$ cat src/rtl/mna_flit_boxer.sv
// Purpose: boxes AXI4-Lite read/write responses into 37-bit NoC flits (header, plus payload for reads).
// Latency: header flit valid one cycle after the response handshake; read payload follows the header.
// Backpressure: noc_ready low holds the current flit bit-stable; rready/bready stay low until back in IDLE.
// Optional: define MNA_BOXER_RR_ARB_EN for round-robin read/write arbitration (default: read has priority).
module mna_flit_boxer (
    input  logic        clk,
    input  logic        rst,
    input  logic        rvalid,
    input  logic [31:0] rdata,
    input  logic [1:0]  rresp,
    output logic        rready,
    input  logic        bvalid,
    input  logic [1:0]  bresp,
    output logic        bready,
    output logic [36:0] noc_data,
    output logic        noc_valid,
    input  logic        noc_ready
);

    typedef enum logic [1:0] {
        ST_IDLE = 2'd0,
        ST_HDR  = 2'd1,
        ST_DATA = 2'd2
    } state_t;

    localparam logic [1:0] FLIT_HDR = 2'b10;
    localparam logic [1:0] FLIT_PAY = 2'b01;

    state_t      r_state;
    state_t      w_next;
    logic        r_is_read;
    logic [1:0]  r_resp;
    logic [31:0] r_rdata;
    logic        w_grant_rd;
    logic        w_grant_wr;
    logic        w_rready;
    logic        w_bready;
    logic        w_accept;

`ifdef MNA_BOXER_RR_ARB_EN
    // 1 = last accepted response was a read; resets to "last was write" so a read wins first.
    logic r_last_rd;

    // Round-robin grant: on a tie the source that was not granted last time wins.
    always_comb begin
        w_grant_rd = rvalid;
        w_grant_wr = bvalid;
        if (rvalid && bvalid) begin
            w_grant_rd = ~r_last_rd;
            w_grant_wr = r_last_rd;
        end
    end

    // Remember which source was granted on every accept.
    always_ff @(posedge clk or posedge rst) begin
        if (rst) begin
            r_last_rd <= 1'b0;
        end else if (w_accept) begin
            r_last_rd <= w_grant_rd;
        end
    end
`else
    // Fixed priority: a pending read always beats a pending write.
    assign w_grant_rd = rvalid;
    assign w_grant_wr = bvalid & ~rvalid;
`endif

    // Ready is only offered in IDLE and never while reset is asserted.
    assign w_rready = (r_state == ST_IDLE) && w_grant_rd && !rst;
    assign w_bready = (r_state == ST_IDLE) && w_grant_wr && !rst;
    assign w_accept = w_rready | w_bready;
    assign rready   = w_rready;
    assign bready   = w_bready;

    // State register; reset abandons any in-flight flit immediately.
    always_ff @(posedge clk or posedge rst) begin
        if (rst) begin
            r_state <= ST_IDLE;
        end else begin
            r_state <= w_next;
        end
    end

    // Next-state and flit outputs; flit content comes only from holding registers so it is stable under backpressure.
    always_comb begin
        w_next    = r_state;
        noc_valid = 1'b0;
        noc_data  = '0;
        case (r_state)
            ST_IDLE: begin
                if (w_accept) begin
                    w_next = ST_HDR;
                end
            end
            ST_HDR: begin
                noc_valid = 1'b1;
                noc_data  = {FLIT_HDR, 32'd0, r_resp, r_is_read};
                if (noc_ready) begin
                    w_next = r_is_read ? ST_DATA : ST_IDLE;
                end
            end
            ST_DATA: begin
                noc_valid = 1'b1;
                noc_data  = {FLIT_PAY, 3'd0, r_rdata};
                if (noc_ready) begin
                    w_next = ST_IDLE;
                end
            end
            default: begin
                w_next = ST_IDLE;
            end
        endcase
    end

    // Capture the granted response; held registers only change on an IDLE handshake.
    always_ff @(posedge clk or posedge rst) begin
        if (rst) begin
            r_is_read <= 1'b0;
            r_resp    <= 2'b00;
            r_rdata   <= 32'd0;
        end else if (w_accept) begin
            r_is_read <= w_grant_rd;
            r_resp    <= w_grant_rd ? rresp : bresp;
            r_rdata   <= w_grant_rd ? rdata : 32'd0;
        end
    end

endmodule

$ cat config.mk
export PLATFORM = ihp-sg13g2
export DESIGN_NAME = mna_flit_boxer
export DESIGN_NICKNAME = d
export VERILOG_FILES = /design/src/rtl/mna_flit_boxer.sv
export SDC_FILE = /design/constraint.sdc
export NUM_CORES = 1
export LEC_CHECK = 0
export BUFFER_PORTS_ARGS = -buffer_cell sg13g2_buf_2
export CORE_MARGIN = 20
export CORE_UTILIZATION = 45
export CTS_BUF_LIST = sg13g2_buf_8
export CTS_CLUSTER_DIAMETER = 80
export CTS_CLUSTER_SIZE = 8
export DETAILED_ROUTE_END_ITERATION = 10
export GPL_ROUTABILITY_DRIVEN = 0
export HOLD_SLACK_MARGIN = 0.15
export PLACE_DENSITY = 0.85
export SKIP_CTS_REPAIR_TIMING = 1
export SLEW_MARGIN = 20
export SYNTH_ARGS = -nofsm -noshare
export SYNTH_HDL_FRONTEND = slang
export SYNTH_SLANG_ARGS = --single-unit
$ cat constraint.sdc
create_clock -name clk -period 2.4 [get_ports clk]
set_input_delay 0 -clock clk [delete_from_list [all_inputs] [get_ports clk]]
set_output_delay 0 -clock clk [all_outputs]
set_load 0.01 [all_outputs]
-- After elaboration in Yosys (flattened, before gate mapping)
Index checks and enable logic that the tools add are counted.
- register bits after elaboration: 37
- latch bits: 0
- RAM bits: 0
- bits in read-only memories: 0
- bits of input ports: 41
- output and inout bits: 40
- word-level logic and storage cells: 29
- memories: 0
- $add $sub $neg: 0
- multiply operators: 0
- div/mod/pow operators: 0
- $lt $le $gt $ge: 0
- equality and inequality tests: 5
- shift-type cells: 0
- mux-type cells: 9
- bitwise gates (word level): 3
- reduce and logical (&&, ||, !) cells: 8
- operators by type and width (cell ; count):
    37-bit one-hot mux with 2 select lines ; 1
    32-bit 2-to-1 mux ; 1
    2-bit 2-to-1 mux ; 5
    2-bit != test (second input constant) ; 3
    2-bit one-hot mux with 3 select lines ; 1
    1-bit logical AND ; 4
    3-bit AND reduction ; 1
    2-bit by 1-bit == test with 1-bit output (second input constant) ; 1
    2-bit == test (second input constant) ; 1
    2-bit zero test ; 1
    2-bit OR reduction ; 1
    1-bit bitwise AND ; 1
    1-bit zero test ; 1
    1-bit 2-to-1 mux ; 1
    1-bit inverter ; 1
    1-bit OR ; 1

-- Depth between registers and ports, before layout
- depth after elaboration: 7
- depth in mapped cells: 6
- gate-level depth less buffers: 3

-- Worst setup path after synthesis
Ideal clock, no wire load.
- kind: register to register
- start: reg r_state[0]
- end: reg r_resp[0]
- library setup time: 0.122 ns
- data arrival time: 0.784 ns
- required time: 2.278 ns
- setup slack: 1.494 ns
- cell stages (with the launch flop): 5
- path buffers: 1
- clock period less this slack: 0.906 ns
- cell sequence: dfrbpq_1 -> nor3_2 -> nor2b_1 -> buf_2 -> mux2_1
- word-level cells in the longest chain between the ends: 4
- elaborated cells on any way between the ends: 6
- classes of those cells: bitwise: 1; reduce/logical: 5
- ends and longest elaborated chain (what ; RTL line ; text):
    start: declaration ; 29 ; state_t r_state;
    start signal: assignment ; 80 ; r_state <= w_next;
    2-bit zero test (*) ; 69, 70 ;
    1-bit logical AND (on tied branches) (2 in a row) ; 69, 70 ;
    1-bit OR (*) ; 71 ; assign w_accept = w_rready | w_bready;
    end signal: assignment ; 123 ; r_resp <= w_grant_rd ? rresp : bresp;
    end: declaration ; 32 ; logic [1:0] r_resp;
Every way passes the cells marked *; elsewhere a longest branch is shown, timed or not.
A chain may end at the register's enable or synchronous reset.

-- Worst setup path in the final report
- start: in rst
- end: reg r_rdata[5]
- word-level cells in the longest chain between the ends: 3
- elaborated cells on any way between the ends: 4
- classes of those cells: bitwise: 1; reduce/logical: 3
- ends and longest elaborated chain (what ; RTL line ; text):
    start: declaration ; 7 ; input logic rst,
    1-bit zero test (no line) (*) ; n/a ;
    1-bit logical AND (on tied branches) ; 69, 70 ;
    1-bit OR (*) ; 71 ;
    end signal: assignment ; 124 ; r_rdata <= w_grant_rd ? rdata : 32'd0;
    end: declaration ; 33 ; logic [31:0] r_rdata;
Marked as above.

==> impl_metrics.ini <==
[run_status]
outcome = complete, no violations

[floorplanning]
core_mm2 = 0.006706
rows = 21
die_w_um = 124.6
die-area_mm2 = 0.01554
die_y_um = 124.6
taps = 0
io_pins = 81
start_util_pct = 48.08

[clock_tree]
h-tree-depth = 3
tritoncts = built
root_buffer = buf_8
cts_buffers = 9
clk_pin_slew_ps = 30
clk_latency_ps = 170
cts.sinks = 37
clockBufferDepth = 2

[setup_path]
crit_type = input port to flop
crit_path_end_kind = flop
cp.required_ps = 2430
arrival_ps = 1480
worst-path-max-fanout = 8
crit_path_start_kind = input port

[place]
placed_cell_area_mm2 = 0.003937
io_buffers = 77
hpwl_mm = 6.065
place_ws_ps = 1085

[flow_run]
drv_cap = 0

[synth]
synth_cell_types = 18
yosysSeqAreaShare_pct = 56.22
synth_cells = 206
ys_ff_latch = 37
yosys_warnings = 1
syn_avg_cell_area_um2 = 15.65
synth.cell_area_mm2 = 0.003224

[pwr]
power_frac_seq_pct = 55.7
p_sw_mw = 0.5593
swShare_pct = 24.24
p_leak_nw = 162.3
powerDensity_mw_per_mm2 = 475.6
finalPower_mw = 2.307
power_frac_clock_pct = 19.5
vdd_drop_max_uv = 3487
combPwrFrac_pct = 24.8
p_int_mw = 1.748

[drt]
routed_via_density = 5.538
routedWlPerCell_um = 26.02
drtPass1Iterations = 4
drt_iter0_markers = 109
drc_errors = 0
postRouteWirelength_mm = 9.004
dr_total_vias = 1916
ant_nets = 0

[sta]
final.min_clock_period_ps = 1442
setup_violations = 0
drv_fanout = 0
slew_violations = 0
worst_pin_slew_ps = 290.9
fmax_ghz = 0.6937
rsz0062_at_grt = false
worst_slack_ps = 958.4
hold_violations = 0
relSlewSlack_pct = 88.40
setup_tns_ps = 0
post-route-period-util_pct = 60.06
skew_ps = 1.849

[global_route]
grt_pass1_vias = 1700
track_usage_pct = 6.798
antenna_found_initial = 0
grt_pass1_wl_mm = 11.33
grt_max_degree = 9
grt.overflow.total = 0

[cells_and_area]
layout.nets = 386
drive_gt1_share_pct = 25.14
nFillCells = 277
final_common_cell = buf_2
final_cell_mix = buf_2 (77), dlygate4sd3_1 (42), inv_1 (40)
syn_to_final_growth_pct = 50.48
antenna_cells = 0
fin_area_mm2 = 0.004852

[worst_hold_path]
hold_path_class = input port to flop
final cells by class:
class	instances	area, µm²	share of cell area (%)
tie	3	21.77	0.4488
multi-input combinational	114	1029	21.20
sequential	37	1813	37.36
inverter	37	201.4	4.151
clock buffer	9	212.3	4.375
clock inverter	3	16.33	0.3366
timing repair buffer	143	1559	32.12
kinds of logic after synthesis:
kind of cell	share of synthesized area, %
and+or+nand+nor	18.97
buffers and inverters	11.65
AOI/OAI and AO/OA	10.69
DFF	56.22
muxes	2.251
other	0.2251
routing by layer:
layer,track usage [%],share of wire (%),wire length (µm)
Metal2,17.94,56,5042
Metal3,10.22,40,3596
Metal4,0,4.1,366
Metal5,0,0,0
power by group through the flow:
stage	clock network [mW]	registers, mW	logic (mW)
6_report	0.450	1.28	0.573
2_1_floorplan	0	1.27	0.346
3_3_place_gp	0	1.28	0.492
3_5_place_dp	0	1.29	0.506
4_1_cts	0.448	1.28	0.512
5_1_grt	0.472	1.30	0.630
cell usage after synthesis, drive strengths merged:
cell	n	area [µm²]
a21o	1	12.70
a22oi	3	32.55
and2	1	9.072
buf	17	174.2
dfrbpq	37	1813
inv	37	201.4
mux2	4	72.58
nand2	1	7.258
nand2b	2	18.14
nand3	33	299.4
nor2	31	225.0
nor2b	3	27.22
nor3	1	16.33
o21ai	33	299.4
or2	1	9.072
tielo	1	7.258
critical path: stages:
cell and delay (ps):
dlygate4sd3_1 360, buf_2 80, nor3_2 200, nor2b_1 300, buf_1 190, buf_1 220, o21ai_1 130
through the flow:
| stage | hold slack, ps | instances | utilization (%) |
|---|---|---|---|
| after floorplan | 77.70 | 208 | - |
| after global placement | 157.5 | 292 | 58.71 |
| final | 161.3 | 346 | 72.35 |
| after detailed placement | 162.2 | 292 | 58.71 |
| after CTS | -16.47 | 304 | 62.12 |
| after global routing | 170.6 | 346 | 72.35 |
worst paths after layout:
| path | slack [ps] | cells after the start | to | startpoint |
|---|---|---|---|---|
| max | 960 | 7 | r_rdata[5]$_DFFE_PP0P_ | rst |
| min | 160 | 4 | r_rdata[25]$_DFFE_PP0P_ | rvalid |
| max reg2reg | 1020 | 5 | r_rdata[5]$_DFFE_PP0P_ | r_state[0]$_DFFE_PP0P_ |
| min reg2reg | 300 | 2 | r_rdata[1]$_DFFE_PP0P_ | r_rdata[1]$_DFFE_PP0P_ |
| max in group asynchronous | 1220 | 6 | r_rdata[30]$_DFFE_PP0P_ | rst |
| min in group asynchronous | 500 | 3 | r_rdata[14]$_DFFE_PP0P_ | rst |
flip-flops by register name, summed over array words and instances, names as in the netlist:
signal	count
r_rdata	32
r_resp	2
r_is_read	1
r_state	2
Power figures use the tool's default switching activity.
